--- config.mk ---
export PLATFORM = asap7
export DESIGN_NAME = mips_pc_sequencer
export DESIGN_NICKNAME = d
export VERILOG_FILES = /design/src/rtl/mips_pc_pkg.sv /design/src/rtl/mips_redirect_select.sv /design/src/rtl/mips_pc_sequencer.sv
export SDC_FILE = /design/constraint.sdc
export NUM_CORES = 1
export LEC_CHECK = 0
export BUFFER_PORTS_ARGS = -buffer_cell BUFx2_ASAP7_75t_R
export CAP_MARGIN = 25
export CORE_MARGIN = 1
export CORE_UTILIZATION = 35
export CORNER = TC
export DETAILED_ROUTE_END_ITERATION = 12
export SLEW_MARGIN = 15
export SYNTH_ARGS = -nofsm -noshare
export SYNTH_HDL_FRONTEND = slang
export SYNTH_SLANG_ARGS = --single-unit
--- constraint.sdc ---
# times in ps, capacitances in fF
create_clock -name clk -period 780 [get_ports clk]
set_clock_uncertainty 10 [all_clocks]
set_input_delay 39 -clock clk [delete_from_list [all_inputs] [get_ports clk]]
set_output_delay 39 -clock clk [all_outputs]
set_load 5 [all_outputs]
--- src/rtl/mips_pc_pkg.sv ---
// Shared types and target-address helpers for the MIPS program-counter sequencer.
package mips_pc_pkg;

    typedef enum logic [1:0] {
        RUN    = 2'd0,
        DELAY  = 2'd1,
        HALTED = 2'd2
    } pc_state_t;

    localparam logic [31:0] DEFAULT_RESET_VECTOR = 32'hBFC0_0000;
    localparam logic [31:0] DEFAULT_HALT_ADDR    = 32'h0000_0000;

    function automatic logic [31:0] branch_target(input logic [31:0] pc, input logic [15:0] imm16);
        return pc + 32'd4 + {{14{imm16[15]}}, imm16, 2'b00};
    endfunction

    // The region bits come from the delay-slot address, not from the jump itself.
    function automatic logic [31:0] jump_target(input logic [31:0] pc, input logic [25:0] idx26);
        logic [31:0] region;
        region = (pc + 32'd4) & 32'hF000_0000;
        return region | {4'b0000, idx26, 2'b00};
    endfunction

endpackage

--- src/rtl/mips_redirect_select.sv ---
// Combinational redirect decode: priority jr > jump > taken branch, plus target calculation.
module mips_redirect_select
    import mips_pc_pkg::*;
(
    input  logic [31:0] pc,
    input  logic        branch_valid,
    input  logic        branch_taken,
    input  logic [15:0] branch_offset,
    input  logic        jump_valid,
    input  logic [25:0] jump_index,
    input  logic        jr_valid,
    input  logic [31:0] jr_target,
    output logic        redirect,
    output logic [31:0] target
);

    always_comb begin
        redirect = 1'b0;
        target   = 32'h0000_0000;
        if (jr_valid) begin
            redirect = 1'b1;
            target   = jr_target;
        end else if (jump_valid) begin
            redirect = 1'b1;
            target   = jump_target(pc, jump_index);
        end else if (branch_valid && branch_taken) begin
            redirect = 1'b1;
            target   = branch_target(pc, branch_offset);
        end
    end

endmodule

--- src/rtl/mips_pc_sequencer.sv ---
// Program counter, pending-redirect register and branch-delay-slot FSM for the Harvard MIPS core.
module mips_pc_sequencer
    import mips_pc_pkg::*;
#(
    parameter logic [31:0] RESET_VECTOR = DEFAULT_RESET_VECTOR,
    parameter logic [31:0] HALT_ADDR    = DEFAULT_HALT_ADDR
)
(
    input  logic        clk,
    input  logic        reset,
    input  logic        clk_enable,
    input  logic        stall,
    input  logic        branch_valid,
    input  logic        branch_taken,
    input  logic [15:0] branch_offset,
    input  logic        jump_valid,
    input  logic [25:0] jump_index,
    input  logic        jr_valid,
    input  logic [31:0] jr_target,
    output logic [31:0] instr_address,
    output logic [31:0] link_address,
    output logic        in_delay_slot,
    output logic        active,
    output logic        address_error
);

    pc_state_t   state, next_state;
    logic [31:0] pc, next_pc;
    logic [31:0] pending, next_pending;
    logic        error_flag, next_error_flag;
    logic        redirect;
    logic [31:0] target;
    logic        advance;

    mips_redirect_select u_redirect_select (
        .pc            (pc),
        .branch_valid  (branch_valid),
        .branch_taken  (branch_taken),
        .branch_offset (branch_offset),
        .jump_valid    (jump_valid),
        .jump_index    (jump_index),
        .jr_valid      (jr_valid),
        .jr_target     (jr_target),
        .redirect      (redirect),
        .target        (target)
    );

    assign advance = clk_enable && !stall;

    always_ff @(posedge clk or posedge reset) begin
        if (reset) begin
            state      <= RUN;
            pc         <= RESET_VECTOR;
            pending    <= 32'h0000_0000;
            error_flag <= 1'b0;
        end else begin
            state      <= next_state;
            pc         <= next_pc;
            pending    <= next_pending;
            error_flag <= next_error_flag;
        end
    end

    // Redirect requests are only honoured in RUN; the delay slot always falls through to pending.
    always_comb begin
        next_state      = state;
        next_pc         = pc;
        next_pending    = pending;
        next_error_flag = error_flag;
        if (advance) begin
            case (state)
                RUN: begin
                    next_pc = pc + 32'd4;
                    if (redirect) begin
                        next_pending = target;
                        next_state   = DELAY;
                    end
                end
                DELAY: begin
                    next_pc = pending;
                    if (pending == HALT_ADDR) begin
                        next_state = HALTED;
                    end else if (pending[1:0] != 2'b00) begin
                        next_state      = HALTED;
                        next_error_flag = 1'b1;
                    end else begin
                        next_state = RUN;
                    end
                end
                HALTED: begin
                    next_state = HALTED;
                end
                default: begin
                    next_state = HALTED;
                end
            endcase
        end
    end

    assign instr_address = pc;
    assign link_address  = pc + 32'd8;
    assign in_delay_slot = (state == DELAY);
    assign active        = (state != HALTED);
    assign address_error = error_flag;

endmodule

### Word-level counts from Yosys, hierarchy flattened

Index checks and enable logic that the tools add are counted.

* register bits after elaboration: 67
* input bits: 82
* output and inout bits: 67
* logic and storage cells: 34

* add/sub/neg operators: 3
* equal/unequal tests: 3
* muxes and demuxes: 11
* bitwise gates (word level): 2
* reduce and logical (&&, ||, !) cells: 11

Operators by type and width (count)
* two-way mux 32 bit: 3
* one-hot mux 32 bit (2 select lines): 1
* adder 32 x 3 -> 32 bit, second input constant: 1
* adder 32 bit: 1
* adder 32 x 4 -> 32 bit, second input constant: 1
* zero test 32 bit: 1
* bitwise OR 32 x 28 -> 32 bit: 1
* two-way mux 2 bit: 3
* != test 2 bit, second input constant: 2
* one-hot mux 2 bit (2 select lines): 1
* AND reduction 2 bit: 2
* AND reduction 4 bit: 1
* nonzero test 2 bit: 2
* two-way mux 1 bit: 3
* AND reduction 3 bit: 1
* equality test 2 x 1 -> 1 bit, second input constant: 1
* logical AND 1 bit: 2
* zero test 2 bit: 1
* zero test 1 bit: 1
* inverter 1 bit: 1

### Longest topological paths before layout

Gate-level depths: netlist of the first run.

* word-level depth: 6
* depth in mapped cells: 14
* gate-level depth less buffers: 12

### Modules after synthesis

From an unflattened synthesis of the first run, not the netlist that was laid out.

* cell total of the unflattened synthesis: 1145
* area, all modules: 137.067 sq um

By module, submodules not included
* mips_pc_sequencer: times used 1, cells an instance 527, area each 70.115 sq um, seq. area each 25.398 sq um
* mips_redirect_select: times used 1, cells an instance 618, area each 66.951 sq um, seq. area each 0.000 sq um

### Worst setup path before layout of the first run

OpenSTA, ideal clock, no wires.

* path type: flip-flop to flip-flop
* from: reg pc[3], in the netlist instr_address[3]
* to: reg pending[31]
* library setup time: 19.6 ps
* arrival: 510.1 ps
* required time: 750.4 ps
* path slack: 240.3 ps
* cell stages (with the launch flop): 15
* path buffers: 4
* clock period less this slack: 539.7 ps
* path through: DFFASRHQNx1 -> BUFx4f -> OR5x1 -> BUFx6f -> OR4x1 -> BUFx6f -> BUFx12f -> OR3x1 -> OA22x2 -> OR3x1 -> OA211x2 -> AO221x1 -> OR3x1 -> AOI21x1 -> OA211x2

* cells in the longest elaborated chain, start to end: 5
* elaborated cells on any way between the ends: 6
* classes of those cells: 2 x add/sub; 3 x mux; 1 x bitwise

RTL lines
* from (decl): RTL line mips_pc_sequencer.sv:28 `logic [31:0] pc, next_pc;`
* from (signal assigned): RTL line mips_pc_sequencer.sv:58 `pc <= next_pc;`
* adder 32 x 3 -> 32 bit (*): RTL line mips_pc_pkg.sv:14, mips_pc_pkg.sv:20
* adder 32 bit: RTL line mips_pc_pkg.sv:14 `return pc + 32'd4 + {{14{imm16[15]}}, imm16, 2'b00};`
* two-way mux 32 bit: RTL line mips_redirect_select.sv:26 `end else if (branch_valid && branch_taken) begin`
* two-way mux 32 bit (*): RTL line mips_redirect_select.sv:23 `end else if (jump_valid) begin`
* two-way mux 32 bit (*): RTL line mips_redirect_select.sv:20 `if (jr_valid) begin`
* to (signal assigned): RTL line mips_pc_sequencer.sv:59 `pending <= next_pending;`
* to (decl): RTL line mips_pc_sequencer.sv:29 `logic [31:0] pending, next_pending;`

Mark *: on every way between the ends. The rest lies on a longest branch, timed or not.
A chain may end at the register's enable or synchronous reset.

### Worst setup path in the final report of the first run

* from: reg pc[7], in the netlist instr_address[7]
* to: reg pending[31]

The elaborated chain is that of the path after synthesis.

==> flow_metrics.py, run 1 <==
metrics = {
    "outcome": {
        "status": "finished clean",
    },
    "logic_synthesis": {
        "yosysTopAreaCellShare_pct": 21.8,
        "syn-cell-area_um2": 117,
        "synthArstFlopShare_pct": 100,
        "synth-compound-area-share_pct": 32.3,
        "ys_seq_elements": 67,
        "synth.avg_cell_area_um2": 0.124,
        "synthFlopType": "DFFASRHQNx1",
        "synth_comb_area_leader": "compound AO/OA/AOI/OAI gates",
        "yosys.area.top_type": "DFFASRHQNx1",
        "synthCells": 939,
        "synth_fa_ha_area_share_pct": 1.02,
        "synth.distinct_cells": 43,
        "synth_xor_xnor_area_share_pct": 12.4,
        "synthTopCellsByArea": "DFFASRHQNx1 22%, XNOR2x2 10%, AO21x1 5.0%",
        "yosysWarnings": 1,
        "synth-simple-area-share_pct": 23.8,
        "seq_area_frac_synth_pct": 21.8,
    },
    "global_routing": {
        "grt_max_degree": 56,
        "grt_pass1_vias": 8884,
        "grt_pass1_wl_um": 4970,
        "grt_usage_pct": 9.69,
        "overflow": 0,
    },
    "clock_network": {
        "clock_sinks": 67,
        "clk_pin_slew_ps": 27,
        "insertion_delay_ps": 67,
        "htreeDepth": 3,
        "root_buffer": "BUFx4",
        "post-cts-setup-buffers": 0,
        "cts_resized": 0,
        "clk_path_buf_depth": 2,
        "tritoncts.num_buffers": 9,
        "cts_tree": "done",
    },
    "routing": {
        "wl_um": 3380,
        "wl_m3_um": 1740,
        "wire_per_inst_um": 2.71,
        "drt_iter0_drc": 260,
        "viasPerCell": 7.96,
        "wl_m2_um": 1230,
        "drc": 0,
        "num_vias": 9931,
        "wl_m4_um": 317,
        "first_pass_iters": 4,
        "antenna_left": 0,
    },
    "sta": {
        "setup_ws_ps": 157,
        "setup_viol": 0,
        "finalHoldViolations": 0,
        "worst_pin_slew_ps": 250,
        "max_slew_margin_pct": 22.0,
        "fin_crit_ps": 623,
        "slew_violations": 0,
        "finalSetupTns_ps": 0,
        "fmax_ghz": 1.60,
        "rsz0062_at_grt": "no",
        "fin_crit_sh_pct": 79.9,
    },
    "power": {
        "netSwitchingPower_uw": 501,
        "p_sw_share_pct": 48.3,
        "power_uw": 1040,
        "p_leak_uw": 0.0959,
        "combPwrFrac_pct": 68.6,
        "seqPwrFrac_pct": 24.4,
        "powerDensity_nw_per_um2": 7870,
        "clkPwrFrac_pct": 7.0,
        "p_int_uw": 535,
        "vdd_drop_max_v": 0.00148,
    },
    "worst_setup_path": {
        "end_kind": "register",
        "critPathRequiredTime_ps": 819,
        "worst-path-max-fanout": 13,
        "cp.arrival_ps": 662,
        "crit_type": "register to register",
        "start_kind": "register",
    },
    "cells_and_area": {
        "nNetsFinal": 1193,
        "final_core_util_pct": 39.9,
        "drive_gt1_share_pct": 42.3,
        "final_common_cell": "BUFx2",
        "area_growth_pct": 12.7,
        "fillCellCount": 1789,
        "final_cell_mix": "160 x BUFx2, 87 x INVx1, 76 x XNOR2x2",
        "n_antenna_cell": 0,
    },
    "floorplanning": {
        "coreArea_um2": 329,
        "rows": 67,
        "die_w_um": 20.3,
        "pin_count": 149,
        "start_util_pct": 35.4,
        "die_y_um": 20.3,
        "die_area_um2": 410,
    },
    "placed_design": {
        "io_buffers": 148,
        "gp_congestion": 0.575,
        "dp_hpwl_um": 2580,
        "pre_cts_ws_ps": 172,
    },
    "min_path": {
        "hold_path_class": "primary input to register",
    },
    "job": {
        "drv_cap": 0,
    },
}
[metal layers]
| metal | share of wire (%) | track usage [%] | vias to the layer above |
|---|---|---|---|
| M7 | 0 | 0 | - |
| M6 | 0 | 0 | 0 |
| M5 | 2.8 | 1.63 | 0 |
| M4 | 9.4 | 2.49 | 116 |
| M3 | 51 | 21.2 | 668 |
| M2 | 36 | 21.3 | 5504 |
| M1 | - | - | 3643 |
[worst max-delay path, stage by stage (launching register included)]
cell         delay, ps
DFFASRHQNx1         98
OR4x1               83
OR4x1               98
NOR3x1              78
AND3x1              59
NAND2x1             19
XNOR2x2             35
XNOR2x2             39
OR3x1               33
AOI21x1             12
OA211x2             30
[power by group through the flow]
| stage | sequential [µW] | combinational, µW | clock, µW |
|---|---|---|---|
| after global placement | 254 | 708 | 0 |
| final | 252 | 710 | 72.7 |
| after floorplan | 202 | 646 | 0 |
| after CTS | 252 | 711 | 73.5 |
| after global routing | 257 | 739 | 76.2 |
| after detailed placement | 255 | 708 | 0 |
[flip-flops by register name, summed over array words and instances (netlist names)]
signal / flops
state: 2
address_error: 1
pending: 32
instr_address: 32
[final cells by class]
type	instances	area [µm²]	area share, %
multi-input combinational	706	81.2	61.7
clock buffer	10	1.12	0.854
clock inverter	5	0.452	0.344
sequential	67	25.4	19.3
timing repair buffer	170	12.7	9.63
tie	67	2.93	2.23
inverter	88	3.86	2.94
tap	134	3.91	2.97
[synth_stat cells (all sizes together), types with 8 or more instances]
cell type / n
AND2: 40
AND3: 28
AND4: 27
AO21: 67
AO22: 12
AO221: 40
AOI21: 13
AOI211: 8
BUF: 77
DFFASRHQN: 67
INV: 88
NAND2: 46
NOR2: 25
OA21: 52
OA211: 35
OA22: 9
OAI21: 41
OR2: 39
OR3: 51
OR4: 22
XNOR2: 80
XOR2: 10
[stage by stage]
step	area [µm²]	instances	hold WS (ps)
global placement	129	1218	56.7
finish	131	1247	4.76
detailed placement	129	1218	56.3
CTS	131	1242	1.34
floorplan	120	1005	37.8
global route	131	1247	1.15
[kinds of logic (layout without fill, tap and decap cells)]
logic type,Yosys count,after routing
AO/OA/AOI/OAI,310,310
XOR/XNOR,90,90
other,1,67
adder cells (fa/ha/maj),8,8
buffers and inverters,165,273
flip-flops,67,67
AND/OR/NAND/NOR,298,298
[final timing paths]
| path | from | to | slack, ps | cells after the start |
|---|---|---|---|---|
| max | instr_address[7] | pending[31] | 157 | 10 |
| min reg2reg | address_error | address_error | 58 | 2 |
| max reg2reg | instr_address[7] | pending[31] | 157 | 10 |
| max in group asynchronous | reset | instr_address[22] | 595 | 4 |
| min in group asynchronous | reset | address_error | 9 | 3 |
| min | jr_target[16] | pending[16] | 5 | 3 |
[repair_timing]
item / 4_1_cts / 5_1_grt
hold endpoints to repair: 10 / 3
hold buffers: 9 / 3
endpoints found under the setup margin: 0 / 0
(Power assumes the default switching activity.)
==> run 2: changes to the inputs <==
==> constraint.sdc (replaced) <==
# times in ps, capacitances in fF
create_clock -name clk -period 560 [get_ports clk]
set_clock_uncertainty 10 [all_clocks]
set_input_delay 28 -clock clk [delete_from_list [all_inputs] [get_ports clk]]
set_output_delay 28 -clock clk [all_outputs]
set_load 5 [all_outputs]
==> run 2 against run 1 <==
Effect of this change: combinational power grew 52%; sequential cell count unchanged; register-to-register slack got worse by 140 ps; global-route usage grew 0.29 points; non-clock buffer count is 63 higher; die area unchanged; setup slack got worse by 140 ps; first-iteration DRC count up 7.7%; cell area increased by 4.0%; clock power rose by 49%; critical path depth unchanged; core utilization grew 1.6 points; highest routed layer unchanged.
==> flow_metrics.py, run 2 (synthesis results as in run 1) <==
metrics = {
    "outcome": {
        "status": "finished clean",
    },
    "min_path": {
        "hold_path_class": "primary input to register",
    },
    "sta": {
        "rsz0062_at_grt": "no",
        "setup_viol": 0,
        "fin_crit_ps": 539,
        "finalHoldViolations": 0,
        "fin_crit_sh_pct": 96.3,
        "finalSetupTns_ps": 0,
        "max_slew_margin_pct": 46.4,
        "slew_violations": 0,
        "worst_pin_slew_ps": 171,
        "fmax_ghz": 1.86,
        "setup_ws_ps": 21.0,
    },
    "clock_network": {
        "cts_tree": "done",
        "clk_pin_slew_ps": 27,
        "htreeDepth": 3,
        "root_buffer": "BUFx4",
        "clock_sinks": 67,
        "tritoncts.num_buffers": 9,
        "insertion_delay_ps": 67,
        "clk_path_buf_depth": 2,
    },
    "global_routing": {
        "overflow": 0,
        "grt_pass1_vias": 9393,
        "grt_pass1_wl_um": 5140,
        "grt_usage_pct": 9.97,
        "grt_max_degree": 56,
    },
    "cells_and_area": {
        "drive_gt1_share_pct": 45.6,
        "n_antenna_cell": 0,
        "final_core_util_pct": 41.5,
        "area_growth_pct": 17.2,
        "final_cell_count_no_fill": 1311,
        "nNetsFinal": 1256,
        "final_common_cell": "BUFx2",
        "final_cell_mix": "192 x BUFx2, 87 x INVx1, 76 x XNOR2x2",
    },
    "worst_setup_path": {
        "worst-path-max-fanout": 7,
        "slowest_delay_ps": 73,
        "end_kind": "output pin",
        "critPathRequiredTime_ps": 522,
        "crit_type": "register to output pin",
        "critPathBufInv": 2,
        "start_kind": "register",
        "cp_cell_sequence": "BUFx3 > OR3x1 > OR2x2 > OR3x2 > OR2x2 > OR3x2 > OR3x1 > NAND2x1 > AND2x2 > BUFx2",
        "cp_top_family": "simple AND/OR/NAND/NOR gates",
        "slowest_stage": "DFFASRHQNx1",
        "cp.arrival_ps": 501,
    },
    "floorplanning": {
        "die_w_um": 20.3,
        "rows": 67,
        "die_y_um": 20.3,
        "coreArea_um2": 329,
        "die_area_um2": 410,
        "pin_count": 149,
        "start_util_pct": 35.4,
    },
    "placed_design": {
        "dp_hpwl_um": 2650,
        "pre_cts_ws_ps": 30.4,
        "io_buffers": 148,
        "placedCellCount": 1249,
        "gp_congestion": 0.586,
    },
    "routing": {
        "viasPerCell": 7.73,
        "drt_iter0_drc": 280,
        "wire_per_inst_um": 2.64,
        "wl_um": 3460,
        "antenna_left": 0,
        "num_vias": 10100,
        "drc": 0,
        "first_pass_iters": 4,
        "wl_m4_um": 270,
        "wl_m2_um": 1280,
        "wl_m3_um": 1820,
    },
    "job": {
        "drv_cap": 0,
    },
    "power": {
        "power_uw": 1500,
        "vdd_drop_max_v": 0.00242,
        "p_leak_uw": 0.103,
        "powerDensity_nw_per_um2": 10900,
    },
}
[run 2: layer usage]
layer | part of all wire (%) | global-route usage, %
M7 | 0 | 0
M6 | 0 | 0
M5 | 2.4 | 1.73
M4 | 7.8 | 2.60
M3 | 53 | 21.9
M2 | 37 | 21.7
[run 2: cell type report]
| cell class | instances | area (µm²) |
|---|---|---|
| well taps | 134 | 3.91 |
| clock buffers | 11 | 1.30 |
| tie cells | 67 | 2.93 |
| inverters | 88 | 3.86 |
| fillers | 1757 | 193 |
| repair buffers | 233 | 17.7 |
| clock inverters | 5 | 0.423 |
| multi-input cells | 706 | 81.2 |
| flip-flops and latches | 67 | 25.4 |
[run 2: tightest hold or removal path, cell delays in order]
cell	delay (ps)
BUFx2	15
AO21x1	18
AND3x1	16
AO221x1	21
[run 2: where the power goes]
group          internal, µW  total (µW)  switching [µW]
clock                  46.7         108            61.6
sequential              231         305            73.3
combinational           509        1080             573
total                   788        1500             708
[run 2: final timing paths]
| check | end | cells after the start | slack, ps | from |
|---|---|---|---|---|
| worst max-delay path | link_address[30] | 10 | 21 | instr_address[3] |
| worst max register to register | pending[21] | 13 | 21 | instr_address[2] |
| min in group asynchronous | instr_address[30] | 4 | 7 | reset |
| worst min register to register | pending[29] | 1 | 57 | pending[29] |
| max in group asynchronous | instr_address[0] | 5 | 404 | reset |
| worst min-delay path | pending[25] | 4 | 5 | jump_index[23] |
[run 2: stage by stage]
stage                     instance area (µm²)  hold WS, ps
after global routing                      137         1.75
after floorplan                           120         26.8
after global placement                    132         47.6
after detailed placement                  132         47.7
after CTS                                 136        0.191
final                                     137         4.54
[run 2: repair_timing]
item / 4_1_cts / 5_1_grt
setup buffers: 0 / 2
hold endpoints to repair: 49 / 2
hold buffers: 42 / 2
endpoints found under the setup margin: 0 / 4
gates resized for setup: 0 / 2
